===== config.mk =====
export PLATFORM = ihp-sg13g2
export DESIGN_NAME = mem_access_unit_flat
export DESIGN_NICKNAME = d
export VERILOG_FILES = /design/src/rtl/mem_access_unit_if.sv /design/src/rtl/mem_access_unit.sv /design/src/flat_wrapper.sv
export SDC_FILE = /design/constraint.sdc
export NUM_CORES = 1
export LEC_CHECK = 0
export BUFFER_PORTS_ARGS = -buffer_cell sg13g2_buf_2
export CORE_MARGIN = 35
export CORE_UTILIZATION = 31
export DETAILED_ROUTE_END_ITERATION = 8
export GPL_ROUTABILITY_DRIVEN = 0
export SETUP_SLACK_MARGIN = 0.02
export SLEW_MARGIN = 20
export SYNTH_ARGS = -nofsm -noshare
export SYNTH_HDL_FRONTEND = slang
export SYNTH_SLANG_ARGS = --single-unit

===== constraint.sdc =====
create_clock -name clk -period 1.7 [get_ports clk]
set_input_delay 0.17 -clock clk [delete_from_list [all_inputs] [get_ports clk]]
set_output_delay 0.17 -clock clk [all_outputs]
set_load 0.005 [all_outputs]

===== src/rtl/mem_access_unit_if.sv =====
// Data RAM bus between the MEM-stage load/store unit (master) and the RAM (slave).
interface mem_access_unit_if;
    logic        ram_req;
    logic        ram_we;
    logic [31:0] ram_addr;
    logic [31:0] ram_wdata;
    logic [3:0]  ram_wstrb;
    logic [31:0] ram_rdata;
    logic        ram_ready;

    modport master (
        output ram_req, ram_we, ram_addr, ram_wdata, ram_wstrb,
        input  ram_rdata, ram_ready
    );

    modport slave (
        input  ram_req, ram_we, ram_addr, ram_wdata, ram_wstrb,
        output ram_rdata, ram_ready
    );
endinterface


===== src/rtl/mem_access_unit.sv =====
// MEM-stage load/store unit: issues one req/ready RAM transaction per load/store,
// formats store lanes, extends load data and reports misalignment and bus timeouts.
module mem_access_unit #(
    parameter int unsigned TIMEOUT = 255
) (
    input  logic               clk,
    input  logic               rst_n,
    input  logic               mem_valid,
    input  logic               memRead,
    input  logic               memWrite,
    input  logic [2:0]         funct3,
    input  logic [31:0]        mem_addr,
    input  logic [31:0]        mem_wdata,
    mem_access_unit_if.master  bus,
    output logic [31:0]        dataFromRAM,
    output logic               mem_stall,
    output logic               mem_done,
    output logic               access_fault,
    output logic               bus_error
);

    // Counter only has to reach TIMEOUT-1, the last WAIT cycle.
    localparam int unsigned CNT_W = (TIMEOUT < 2) ? 1 : $clog2(TIMEOUT);

    typedef enum logic [1:0] {S_IDLE, S_WAIT, S_DONE} state_e;

    state_e             state_q, state_d;
    logic [CNT_W-1:0]   cnt_q, cnt_d;
    logic               req_q, req_d;
    logic               we_q, we_d;
    logic [31:0]        addr_q, addr_d;
    logic [31:0]        wdata_q, wdata_d;
    logic [3:0]         wstrb_q, wstrb_d;
    logic [1:0]         off_q, off_d;
    logic [2:0]         f3_q, f3_d;
    logic [31:0]        data_q, data_d;
    logic               done_q, done_d;
    logic               fault_q, fault_d;
    logic               berr_q, berr_d;

    logic               start_c;
    logic               bad_c;
    logic [7:0]         byte_c;
    logic [15:0]        half_c;
    logic [31:0]        load_c;

    assign start_c = (state_q == S_IDLE) && mem_valid && (memRead || memWrite);

    // Width/alignment legality of the incoming access
    always_comb begin
        bad_c = 1'b1;
        case (funct3)
            3'b000, 3'b100: bad_c = 1'b0;
            3'b001, 3'b101: bad_c = mem_addr[0];
            3'b010:         bad_c = |mem_addr[1:0];
            default:        bad_c = 1'b1;
        endcase
    end

    // Lane extraction and extension of the returned read word
    always_comb begin
        byte_c = 8'(bus.ram_rdata >> {off_q, 3'b000});
        half_c = off_q[1] ? bus.ram_rdata[31:16] : bus.ram_rdata[15:0];
        case (f3_q)
            3'b000:  load_c = {{24{byte_c[7]}}, byte_c};
            3'b100:  load_c = {24'd0, byte_c};
            3'b001:  load_c = {{16{half_c[15]}}, half_c};
            3'b101:  load_c = {16'd0, half_c};
            default: load_c = bus.ram_rdata;
        endcase
    end

    always_comb begin
        state_d = state_q;
        cnt_d   = cnt_q;
        req_d   = req_q;
        we_d    = we_q;
        addr_d  = addr_q;
        wdata_d = wdata_q;
        wstrb_d = wstrb_q;
        off_d   = off_q;
        f3_d    = f3_q;
        data_d  = data_q;
        done_d  = 1'b0;
        fault_d = 1'b0;
        berr_d  = 1'b0;

        case (state_q)
            S_IDLE: begin
                if (start_c && bad_c) begin
                    state_d = S_DONE;
                    done_d  = 1'b1;
                    fault_d = 1'b1;
                end else if (start_c) begin
                    state_d = S_WAIT;
                    cnt_d   = '0;
                    req_d   = 1'b1;
                    we_d    = memWrite;
                    addr_d  = {mem_addr[31:2], 2'b00};
                    off_d   = mem_addr[1:0];
                    f3_d    = funct3;
                    if (!memWrite) begin
                        wdata_d = '0;
                        wstrb_d = 4'b1111;
                    end else begin
                        case (funct3[1:0])
                            2'b00: begin
                                wdata_d = {4{mem_wdata[7:0]}};
                                wstrb_d = 4'b0001 << mem_addr[1:0];
                            end
                            2'b01: begin
                                wdata_d = {2{mem_wdata[15:0]}};
                                wstrb_d = mem_addr[1] ? 4'b1100 : 4'b0011;
                            end
                            default: begin
                                wdata_d = mem_wdata;
                                wstrb_d = 4'b1111;
                            end
                        endcase
                    end
                end
            end
            S_WAIT: begin
                // Ready on the final allowed cycle still completes normally
                if (bus.ram_ready) begin
                    state_d = S_DONE;
                    req_d   = 1'b0;
                    done_d  = 1'b1;
                    if (!we_q) data_d = load_c;
                end else if (cnt_q == CNT_W'(TIMEOUT - 1)) begin
                    state_d = S_DONE;
                    req_d   = 1'b0;
                    done_d  = 1'b1;
                    berr_d  = 1'b1;
                    if (!we_q) data_d = '0;
                end else begin
                    cnt_d = cnt_q + CNT_W'(1);
                end
            end
            S_DONE:  state_d = S_IDLE;
            default: state_d = S_IDLE;
        endcase
    end

    always_ff @(posedge clk) begin
        if (!rst_n) begin
            state_q <= S_IDLE;
            cnt_q   <= '0;
            req_q   <= 1'b0;
            we_q    <= 1'b0;
            addr_q  <= '0;
            wdata_q <= '0;
            wstrb_q <= '0;
            off_q   <= '0;
            f3_q    <= '0;
            data_q  <= '0;
            done_q  <= 1'b0;
            fault_q <= 1'b0;
            berr_q  <= 1'b0;
        end else begin
            state_q <= state_d;
            cnt_q   <= cnt_d;
            req_q   <= req_d;
            we_q    <= we_d;
            addr_q  <= addr_d;
            wdata_q <= wdata_d;
            wstrb_q <= wstrb_d;
            off_q   <= off_d;
            f3_q    <= f3_d;
            data_q  <= data_d;
            done_q  <= done_d;
            fault_q <= fault_d;
            berr_q  <= berr_d;
        end
    end

    assign bus.ram_req   = req_q;
    assign bus.ram_we    = we_q;
    assign bus.ram_addr  = addr_q;
    assign bus.ram_wdata = wdata_q;
    assign bus.ram_wstrb = wstrb_q;
    assign dataFromRAM   = data_q;
    assign mem_done      = done_q;
    assign access_fault  = fault_q;
    assign bus_error     = berr_q;
    assign mem_stall     = start_c || (state_q == S_WAIT);

endmodule


===== src/flat_wrapper.sv =====
// flat-port wrapper written by rule: the top's interface ports become plain ports
module mem_access_unit_flat 
#(
    parameter int unsigned TIMEOUT = 255
)
  (clk, rst_n, mem_valid, memRead, memWrite, funct3, mem_addr, mem_wdata, dataFromRAM, mem_stall, mem_done, access_fault, bus_error, bus_ram_req, bus_ram_we, bus_ram_addr, bus_ram_wdata, bus_ram_wstrb, bus_ram_rdata, bus_ram_ready);
  mem_access_unit_if bus_i ();
  input  logic clk;
  input  logic rst_n;
  input  logic mem_valid;
  input  logic memRead;
  input  logic memWrite;
  input  logic [2:0] funct3;
  input  logic [31:0] mem_addr;
  input  logic [31:0] mem_wdata;
  output logic [31:0] dataFromRAM;
  output logic mem_stall;
  output logic mem_done;
  output logic access_fault;
  output logic bus_error;
  output wire logic [$bits(bus_i.ram_req)-1:0] bus_ram_req;
  output wire logic [$bits(bus_i.ram_we)-1:0] bus_ram_we;
  output wire logic [$bits(bus_i.ram_addr)-1:0] bus_ram_addr;
  output wire logic [$bits(bus_i.ram_wdata)-1:0] bus_ram_wdata;
  output wire logic [$bits(bus_i.ram_wstrb)-1:0] bus_ram_wstrb;
  input wire logic [$bits(bus_i.ram_rdata)-1:0] bus_ram_rdata;
  input wire logic [$bits(bus_i.ram_ready)-1:0] bus_ram_ready;
  assign bus_ram_req = bus_i.ram_req;
  assign bus_ram_we = bus_i.ram_we;
  assign bus_ram_addr = bus_i.ram_addr;
  assign bus_ram_wdata = bus_i.ram_wdata;
  assign bus_ram_wstrb = bus_i.ram_wstrb;
  assign bus_i.ram_rdata = bus_ram_rdata;
  assign bus_i.ram_ready = bus_ram_ready;
  mem_access_unit #(.TIMEOUT(TIMEOUT)) u_core (.clk(clk), .rst_n(rst_n), .mem_valid(mem_valid), .memRead(memRead), .memWrite(memWrite), .funct3(funct3), .mem_addr(mem_addr), .mem_wdata(mem_wdata), .bus(bus_i), .dataFromRAM(dataFromRAM), .mem_stall(mem_stall), .mem_done(mem_done), .access_fault(access_fault), .bus_error(bus_error));
endmodule

== After elaboration in Yosys (flattened, before gate mapping) ==
Cells that the tools add are included.
Storage, ports and cells
  bits in registers: 118
  input bits: 105
  output and inout bits: 106
  logic and storage cells: 88
Operators by class
  add/sub/neg operators: 1
  equal/unequal tests: 16
  shift operators: 2
  multiplexer cells: 31
  bitwise gates (word level): 4
  reductions and logical operators: 21
Operators by type and width (count)
  $mux 32: 5
  $pmux 32 s4: 1
  $pmux 32 s2: 1
  $mux 8: 4
  $shr 32x5->8: 1
  $mux 16: 1
  $pmux 8 s2: 1
  $eq 3x3->1 const B: 4
  $add 8x1->8 const B: 1
  $eq 8x8->1 const B: 1
  $mux 2: 4
  $mux 4: 2
  $pmux 4 s2: 1
  $mux 1: 7
  $eq 3x1->1 const B: 2
  $logic_not 3->1: 2
  $ne 2x2->1 const B: 3
  $ne 3x2->1 const B: 2
  $reduce_and 3->1: 2
  $reduce_or 2->1: 3
  $reduce_and 5->1: 1
  $eq 2x1->1 const B: 2
  $logic_not 2->1: 2
  $not 1->1: 4
  other kinds (12): 18

== Depth between registers and ports, before layout ==
Gate-level depths: netlist of run 1.
  word-level depth: 6
  gate-level depth with buffers: 9
  gate-level depth less buffers: 5

== Worst setup path after synthesis of run 1 ==
OpenSTA, ideal clock, no wires.
  path type: input to register
  from: in funct3[0]
  to: reg u_core.wdata_q[13] (netlist: u_core.bus.ram_wdata[13])
  library setup time: 126 ps
  data arrival time: 944 ps
  required time: 1574 ps
  setup slack: 630 ps
  stages: 9
  path buffers: 4
  cell sequence: buf_2 -> nor4_2 -> or2_1 -> and2_1 -> buf_8 -> buf_16 -> buf_16 -> nand3_1 -> a21oi_1
On the way
  longest elaborated chain between the ends: 6
  elaborated cells on any way between the ends: 15
  those cells by class: eq/ne: 5; mux: 3; bitwise: 1; reduce/logical: 6
RTL lines
  start, declared: RTL line flat_wrapper.sv:13  | input logic [2:0] funct3;
  $eq 3x1->1 (tied with other cells): RTL line mem_access_unit.sv:52  | case (funct3)
  $reduce_or 2->1: RTL line mem_access_unit.sv:52
  $pmux 1 s3: RTL line mem_access_unit.sv:52
  $logic_and 1x1->1: RTL line mem_access_unit.sv:90  | if (start_c && bad_c) begin
  $not 1->1 (no line)
  $reduce_and 3->1 (no line)
  end signal, assigned: RTL line mem_access_unit.sv:166  | wdata_q <= wdata_d;
  end, declared: RTL line mem_access_unit.sv:32  | logic [31:0] wdata_q, wdata_d;
Parallel ways exist; a longest one is shown, timed or not.
A chain may end at the register's enable or synchronous reset.

== Final worst setup path of run 1 ==
  from: reg u_core.cnt_q[3]
  to: reg u_core.data_q[28] (netlist: u_core.dataFromRAM[28])
On the way
  longest elaborated chain between the ends: 3
RTL lines
  start, declared: RTL line mem_access_unit.sv:28  | logic [CNT_W-1:0] cnt_q, cnt_d;
  start signal, assigned: RTL line mem_access_unit.sv:162  | cnt_q <= cnt_d;
  $eq 8x8->1: RTL line mem_access_unit.sv:130  | end else if (cnt_q == CNT_W'(TIMEOUT - 1)) begin
  $reduce_bool 2->1 (no line)
  $reduce_and 3->1 (no line)
  end signal, assigned: RTL line mem_access_unit.sv:170  | data_q <= data_d;
  end, declared: RTL line mem_access_unit.sv:36  | logic [31:0] data_q, data_d;
No other way between the ends.

==> results.md, run 1 <==
* Status: complete, but fails checks
* Violated checks: fanout limit
* Flops & latches, synth at 118
* CP Launch Point: u_core.cnt_q[3]
* Final setup violation count at 0
* Final Core Density at 45.3%
* Max incr delay on CP at 0.28 ns
* DR WL/cell at 30.6 um
* CP dominant cell by count: o21ai_1
* Max-fanout violation count at 1
* WHS at 0.0307 ns
* Final period utilization at 81.6%
* Min-Delay Path Depth at 3
* Row count at 49
* Metal3 wire len at 15500 um
* Slew headroom at 79.6%
* Slowest cell on the critical path: o21ai_1
* DRT Wirelength at 34500 um
* Final hold vios at 0
* Max-slew violation count at 0
* CP Capture Type: flip-flop
* Top delay family on crit path: simple AND/OR/NAND/NOR gates
* Fin nets at 1223
* Unrepaired setup endpoints after global routing: false
* Clock root buffer: buf_8
* Final Skew at 0.0114 ns
* Maximum vdd drop at 10600 uV
* # DRC at 0
* Total number of tap cells at 0
* Layout area overhead at 42.1%
* Critical path data arrival time at 1.64 ns
* CTS H-tree lvls at 5
* Synth Cell Area at 11200 um2
* Synth top area share at 51.5%
* Critical path peak fanout at 8
* Clk slew on worst S/H paths at 0.02 ns
* CTS sink count at 118
* Critical Path RT at 1.95 ns
* TritonCTS clock tree: done
* Pre-CTS worst setup slack at 0.229 ns
* Detailed-router iteration count before antenna repair at 4
* Register area share after synthesis at 51.5%
* Flop2flop setup slack at 0.31 ns
* Leak pwr at 1300 nW
* Yosys warns at 1
* Pwr/cell area at 532 nW/um2
* Diodes inserted at 0
* Critical path launch point type: flip-flop
* Commonest cells after routing, fill and taps aside: buf_2 (212), nand2_1 (156), a21oi_1 (119)
* Total Die Area at 67800 um2
* Reg-to-reg critical path startpoint: u_core.cnt_q[3]
* WL Metal2 at 18300 um
* Most common cell after layout, fill and taps aside: buf_2
* Worst setup path endpoint: u_core.dataFromRAM[28]
* GRT overflow at 0
* Actual slew at the worst max-slew pin at 0.512 ns
* Largest net degree at the start of global routing at 17
* Crit-path cells: nand4_1, nor4_2, o21ai_1, buf_1, nand2_1, o21ai_1
* Cells after synthesis at 695
* Share of layout cells above drive strength 1 at 23.8%
* Gr usage total at 6.57%
* Number of global-route vias before repair at 6333
* Worst reg2reg endpoint: u_core.dataFromRAM[28]
* Synth unique cells at 31
* Metal4 WL post-DR at 650 um
* Die W at 260 um
* Clk buf depth at 3
* Design area at 16000 um2
* Worst Setup Slack, final at 0.312 ns
* Vias per cell at 5.52
* Mean Syn Cell Area at 16.2 um2
* Max_cap viols at 0
* CORE AREA at 35200 um2
* Antenna-violating nets left at 0
* Reg2Reg Depth at 6
* Synth top area cells: dfrbpq_1 (51%), nand2_1 (10%), a21oi_1 (9.6%), o21ai_1 (4.4%), mux2_1 (3.4%)
* Initial antenna violation count at 0
* First-pass GRT wire length at 49500 um
* Placed cell area at 13800 um2
* Period minus WS final at 1.39 ns
* Via count at 6215
* Initial core utilization at 31.9%
* DP HPWL at 27800 um
* TritonCTS buffer count at 49
* Die Ht at 260 um
* Port bufs at 208
* Worst-Skew Late Latency at 0.37 ns
* CP Class: reg -> reg
* Critical Path Stages at 6
* Buf/Inv on CP at 1
* Tightest Hold Check Type: in -> reg
* Setup tns final at 0 ns
* Synth area leader: dfrbpq_1
* 1st-iter DRT viols at 313
* Peak Freq at 721 MHz
* Ports at 211
worst register-to-register path: stages (launching register included):
cell and delay [ns]:
dfrbpq_1 0.20, nand4_1 0.22, nor4_2 0.22, o21ai_1 0.28, buf_1 0.20, nand2_1 0.08
o21ai_1 0.06
logic make-up (layout without fill, tap and decap cells):
group,count (synthesis),count (layout),synth area share (%)
and+or+nand+nor,284,284,20.8
other,2,120,0.129
muxes,21,21,3.39
buffers and inverters,70,383,7.03
DFF,118,118,51.5
AOI/OAI and AO/OA,200,200,17.2
what timing repair did:
item	in CTS	in global routing
setup endpoints to repair	0	0
resized for setup	0	0
endpoints found under the hold margin	33	2
hold buffers	33	2
setup buffers	0	0
how the worst min path moves through the flow:
stage / to / startpoint / slack (ns)
after global routing: u_core.dataFromRAM[30] / bus_ram_rdata[30] / 0.005
final: u_core.bus.ram_wdata[2] / mem_wdata[2] / 0.03
after floorplan: u_core.dataFromRAM[1] / u_core.dataFromRAM[1] / 0.27
after global placement: u_core.dataFromRAM[22] / u_core.dataFromRAM[22] / 0.27
after detailed placement: u_core.dataFromRAM[22] / u_core.dataFromRAM[22] / 0.28
after CTS: u_core.bus.ram_wdata[5] / mem_wdata[5] / 0.001
Yosys cell counts:
| master | number |
|---|---|
| tiehi | 1 |
| nor3_2 | 1 |
| nor4_1 | 1 |
| mux2_1 | 21 |
| nand2_1 | 156 |
| nor2_1 | 20 |
| inv_1 | 6 |
| dfrbpq_1 | 118 |
| o21ai_1 | 54 |
| a21oi_1 | 119 |
| a21o_1 | 10 |
| a22oi_1 | 4 |
| nand2b_1 | 5 |
| or2_1 | 5 |
| nor3_1 | 12 |
| buf_1 | 25 |
| or3_1 | 3 |
| buf_2 | 23 |
| nand3b_1 | 1 |
| nand3_1 | 36 |
| a221oi_1 | 13 |
| nor2b_1 | 22 |
| tielo | 1 |
| and2_1 | 12 |
| buf_8 | 8 |
| nand4_1 | 3 |
| buf_4 | 6 |
| buf_16 | 2 |
| nor4_2 | 2 |
| or4_1 | 2 |
| and3_1 | 3 |
sequential cells by signal (all words and copies together), names as in the netlist, 2 cells and up:
name and count:
u_core.bus.ram_addr 30, u_core.off_q 2, u_core.dataFromRAM 32, u_core.bus.ram_wstrb 4
u_core.f3_q 3, u_core.cnt_q 8, u_core.state_q 2, u_core.bus.ram_wdata 32
final cells by class:
class	instances	area, um2
fillers	2148	19300
multi-input cells	505	4640
inverters	6	32.7
clock buffers	49	1500
flip-flops and latches	118	5780
repair buffers	318	3070
tie cells	120	871
clock inverters	10	54.4
metal layers:
| layer | vias to the layer above | track usage, % | part of all wire, % |
|---|---|---|---|
| Metal1 | 3208 | - | - |
| Metal2 | 2874 | 16.3 | 53 |
| Metal3 | 131 | 10.5 | 45 |
| Metal4 | 2 | 0.0186 | 1.9 |
| Metal5 | - | 0 | 0 |
power breakdown:
| group | switching [mW] | internal (mW) |
|---|---|---|
| combinational | 0.350 | 0.280 |
| clock | 1.15 | 2.80 |
| sequential | 0.0324 | 3.88 |
| total | 1.53 | 6.96 |
stage by stage:
stage	power [mW]	std cells
3_5_place_dp	4.51	1032
6_report	8.49	1126
2_1_floorplan	4.27	813
5_1_grt	8.77	1126
3_3_place_gp	4.51	1032
4_1_cts	8.53	1124
Power figures use the tool's default switching activity.
==> run 2, diff against run 1 <==
==> constraint.sdc (replaced) <==
create_clock -name clk -period 1.3 [get_ports clk]
set_input_delay 0.13 -clock clk [delete_from_list [all_inputs] [get_ports clk]]
set_output_delay 0.13 -clock clk [all_outputs]
set_load 0.005 [all_outputs]
==> results.md, run 2 (synthesis results as in run 1) <==
* Worst reg2reg endpoint: u_core.dataFromRAM[12]
* NetSw at 1.99 mW
* Total number of tap cells at 0
* 1st-iter DRT viols at 296
* Initial antenna violation count at 0
* Most common cell after layout, fill and taps aside: buf_2
* Unrepaired setup endpoints after global routing: false
* Clock root buffer: buf_8
* Maximum vdd drop at 10600 uV
* Violated checks: fanout limit
* Actual slew at the worst max-slew pin at 0.529 ns
* Peak Freq at 833 MHz
* TritonCTS clock tree: done
* Period minus WS final at 1.20 ns
* Layout area overhead at 46.6%
* Final Skew at 0.00990 ns
* Fin nets at 1264
* Clk slew on worst S/H paths at 0.02 ns
* Critical path data arrival time at 1.45 ns
* Initial core utilization at 31.9%
* Largest net degree at the start of global routing at 17
* Final period utilization at 92.3%
* Critical path launch point type: flip-flop
* CTS H-tree lvls at 5
* CP Class: reg -> reg
* Die W at 260 um
* Diodes inserted at 0
* Flop2flop setup slack at 0.1 ns
* Status: complete, but fails checks
* Die Ht at 260 um
* Port bufs at 208
* Reg2Reg Depth at 7
* Slew headroom at 78.9%
* DRT Wirelength at 34200 um
* Worst-Skew Late Latency at 0.38 ns
* Final setup violation count at 0
* Reg-to-reg critical path startpoint: u_core.cnt_q[5]
* Gr usage total at 6.51%
* DR WL/cell at 29.3 um
* Overall power at 11.1 mW
* Internal Power at 9.15 mW
* Total Die Area at 67800 um2
* Max_cap viols at 0
* Critical path peak fanout at 8
* # DRC at 0
* Comb pwr share at 8.0%
* Via count at 6355
* TritonCTS buffer count at 49
* Antenna-violating nets left at 0
* Row count at 49
* FILL cells at 2079
* DP HPWL at 27700 um
* Commonest cells after routing, fill and taps aside: buf_2 (228), nand2_1 (156), a21oi_1 (119)
* CTS sink count at 118
* Hold path startpoint: bus_ram_rdata[29]
* CP Capture Type: flip-flop
* Worst setup path endpoint: u_core.dataFromRAM[12]
* Leak pwr at 1290 nW
* Final hold vios at 0
* Number of global-route vias before repair at 6500
* Max-fanout violation count at 1
* Critical Path RT at 1.55 ns
* CP Launch Point: u_core.cnt_q[5]
* Clk buf depth at 3
* First-pass GRT wire length at 49300 um
* Ports at 211
* Switch share at 17.8%
* CORE AREA at 35200 um2
* Vias per cell at 5.45
* Clk pwr share at 46.1%
* Sequential share of power at 45.9%
* Max-slew violation count at 0
* Setup tns final at 0 ns
* Share of layout cells above drive strength 1 at 24.8%
* Detailed-router iteration count before antenna repair at 4
* Pwr/cell area at 677 nW/um2
* GRT overflow at 0
* Tightest Hold Check Type: in -> reg
[run 2: through the flow]
stage	util [%]	hold slack, ns	worst slack (ns)	instances	instance area, um2
2_1_floorplan	-	0.236	0.248	813	12100
3_3_place_gp	39.9	0.272	0.0616	1054	14000
3_5_place_dp	39.9	0.276	0.0290	1054	14000
4_1_cts	46.6	0.0000694	0.0427	1162	16400
5_1_grt	46.8	0.00832	0.0127	1167	16500
6_report	46.8	0.0310	0.0996	1167	16500
[run 2: how the worst min path moves through the flow]
stage | end | slack, ns | cells after the start
2_1_floorplan | u_core.bus.ram_addr[10] | 0.24 | 2
3_3_place_gp | u_core.dataFromRAM[16] | 0.27 | 2
3_5_place_dp | u_core.dataFromRAM[20] | 0.28 | 2
4_1_cts | u_core.dataFromRAM[16] | 0.00007 | 3
5_1_grt | u_core.bus.ram_wdata[28] | 0.008 | 5
6_report | u_core.dataFromRAM[29] | 0.03 | 3
[run 2: power groups by stage]
stage          clock [mW]  sequential (mW)  combinational (mW)
3_3_place_gp            0             5.15               0.768
6_report             5.14             5.11               0.886
3_5_place_dp            0             5.15               0.773
4_1_cts              5.20             5.11               0.870
2_1_floorplan           0             5.14               0.439
5_1_grt              5.42             5.12               0.980
[run 2: per-layer routing]
metal | wire length (um) | part of all wire, % | global-route usage [%] | up-vias
Metal1 | - | - | - | 3298
Metal2 | 18100 | 53 | 16.0 | 2924
Metal3 | 15300 | 45 | 10.5 | 133
Metal4 | 785 | 2.3 | 0.0807 | 0
Metal5 | 0 | 0 | 0 | -
[run 2: worst max-delay path, stage by stage, from the launching register on]
cell      delay [ns]
dfrbpq_1        0.20
nand4_1         0.14
buf_1           0.12
nor4_2          0.15
o21ai_1         0.11
buf_4           0.11
buf_2           0.12
a21o_1          0.12
[run 2: cell type report]
type	count	area (um2)	area share, %
sequential	118	5780	35.1
multi-input combinational	505	4660	28.3
inverter	6	32.7	0.198
clock inverter	10	54.4	0.331
tie	120	871	5.29
timing repair buffer	359	3560	21.6
clock buffer	49	1500	9.14
[run 2: what timing repair did]
| action | in CTS | in global routing |
|---|---|---|
| resized for setup | 0 | 7 |
| endpoints found under the hold margin | 50 | 1 |
| hold buffers | 49 | 1 |
| endpoints found under the setup margin | 0 | 30 |
| setup buffers | 0 | 4 |
==> run 3, diff against run 2 <==
--- a/config.mk
+++ b/config.mk
@@ -10,6 +10,7 @@
 export CORE_UTILIZATION = 31
 export DETAILED_ROUTE_END_ITERATION = 8
 export GPL_ROUTABILITY_DRIVEN = 0
+export MAX_ROUTING_LAYER = Metal4
 export SETUP_SLACK_MARGIN = 0.02
 export SLEW_MARGIN = 20
 export SYNTH_ARGS = -nofsm -noshare
==> results.md, run 3 (synthesis results as in run 1) <==
* Critical path launch point type: flip-flop
* CORE AREA at 35200 um2
* Setup tns final at 0 ns
* Leak pwr at 1290 nW
* # DRC at 0
* Max-slew violation count at 0
* Final Skew at 0.0106 ns
* Peak Freq at 845 MHz
* Min-Delay Path Depth at 3
* 1st-iter DRT viols at 349
* DR WL/cell at 29.3 um
* CTS sink count at 118
* Period minus WS final at 1.18 ns
* Die W at 260 um
* CTS H-tree lvls at 5
* Most common cell after layout, fill and taps aside: buf_2
* TritonCTS buffer count at 49
* Initial antenna violation count at 0
* Status: complete, but fails checks
* Antenna-violating nets left at 0
* Tightest Hold Check Type: in -> reg
* CP Capture Type: primary output
* Critical path data arrival time at 1.05 ns
* CP Class: reg -> out
* Total Die Area at 67800 um2
* Final hold vios at 0
* Clock root buffer: buf_8
* Port bufs at 208
* Max-fanout violation count at 1
* DRT Wirelength at 34300 um
* Largest net degree at the start of global routing at 17
* Top delay family on crit path: simple AND/OR/NAND/NOR gates
* Clk slew on worst S/H paths at 0.02 ns
* Row count at 49
* Die Ht at 260 um
* Critical path peak fanout at 7
* Slew headroom at 79.1%
* Buf/Inv on CP at 2
* Hold path startpoint: bus_ram_rdata[30]
* Commonest cells after routing, fill and taps aside: buf_2 (229), nand2_1 (156), a21oi_1 (119)
* First-pass GRT wire length at 49500 um
* Worst reg2reg endpoint: u_core.cnt_q[7]
* Crit-path cells: nor2b_1, buf_2, or2_1, buf_2
* CP dominant cell by count: buf_2
* Maximum vdd drop at 10600 uV
* Max_cap viols at 0
* Violated checks: fanout limit
* GRT overflow at 0
* Actual slew at the worst max-slew pin at 0.524 ns
* Number of global-route vias before repair at 6516
* Total number of tap cells at 0
* Clk buf depth at 3
* Max incr delay on CP at 0.23 ns
* Final setup violation count at 0
* Detailed-router iteration count before antenna repair at 4
* Slowest cell on the critical path: dfrbpq_1
* DP HPWL at 27700 um
* Final Core Density at 46.8%
* Reg2Reg Depth at 7
* Initial core utilization at 31.9%
* Vias per cell at 5.42
* Flop2flop setup slack at 0.12 ns
* Critical Path RT at 1.17 ns
* Layout area overhead at 46.8%
* Gr usage total at 8.99%
* Ports at 211
* Fin nets at 1267
* WHS Endpoint: u_core.dataFromRAM[30]
* Via count at 6342
* Worst-Skew Late Latency at 0.37 ns
* Final period utilization at 91.1%
* Reg-to-reg critical path startpoint: u_core.cnt_q[5]
* Diodes inserted at 0
* TritonCTS clock tree: done
* Pwr/cell area at 676 nW/um2
* Share of layout cells above drive strength 1 at 24.8%
* Unrepaired setup endpoints after global routing: false
run 3: cell types whose count changed in the layout (fill, tap and decap cells not counted), sizes merged:
cell / delta
buf: +3
run 3: worst reg2reg max path: cells and delay by family (launching register included):
kind | cells | stage delay [ns]
compound gates | 3 | 0.26
buf+inv | 2 | 0.23
flops | 1 | 0.20
simple gates | 2 | 0.36
run 3: area by class of cell:
| type | instances | area (um2) |
|---|---|---|
| clock buffers | 49 | 1500 |
| clock inverters | 10 | 54.4 |
| fillers | 2075 | 18700 |
| inverters | 6 | 32.7 |
| multi-input cells | 505 | 4660 |
| flip-flops and latches | 118 | 5780 |
| tie cells | 120 | 871 |
| repair buffers | 362 | 3580 |
run 3: stage by stage:
step / std cells / instance area [um2] / power (mW) / hold slack, ns / setup WS, ns
2_1_floorplan: 813 / 12100 / 5.58 / 0.236 / 0.248
5_1_grt: 1170 / 16500 / 11.5 / 0.0140 / 0.0127
4_1_cts: 1162 / 16400 / 11.2 / 0.0000694 / 0.0427
3_5_place_dp: 1054 / 14000 / 5.92 / 0.276 / 0.0290
3_3_place_gp: 1054 / 14000 / 5.92 / 0.272 / 0.0616
6_report: 1170 / 16500 / 11.1 / 0.0300 / 0.116
run 3: repair_timing:
action | 4_1_cts | 5_1_grt
hold endpoints to repair | 50 | 1
resized for setup | 0 | 8
hold buffers | 49 | 1
setup buffers | 0 | 7
endpoints found under the setup margin | 0 | 32
run 3: where the power goes:
group | internal (mW) | switching [mW] | total, mW
combinational | 0.419 | 0.469 | 0.888
clock | 3.66 | 1.47 | 5.14
sequential | 5.07 | 0.0422 | 5.11
total | 9.15 | 1.98 | 11.1
run 3: worst max path at each step:
stage                      start                      end  slack (ns)  cells past startpoint
5_1_grt        u_core.state_q[1]   u_core.dataFromRAM[15]        0.01                      6
4_1_cts        u_core.state_q[0]                mem_stall        0.04                      4
3_5_place_dp           funct3[2]  u_core.bus.ram_addr[24]        0.03                      8
3_3_place_gp           funct3[2]  u_core.bus.ram_wdata[7]        0.06                      8
2_1_floorplan    u_core.cnt_q[5]          u_core.cnt_q[7]        0.25                      6
6_report       u_core.state_q[0]                mem_stall        0.12                      4
run 3: metal layers:
metal   up-vias  track usage, %  wire length [um]
Metal1     3301               -                 -
Metal2     2905            16.0             18100
Metal3      136            10.5             15400
Metal4        0          0.0807               835
Metal5        -               -                 0
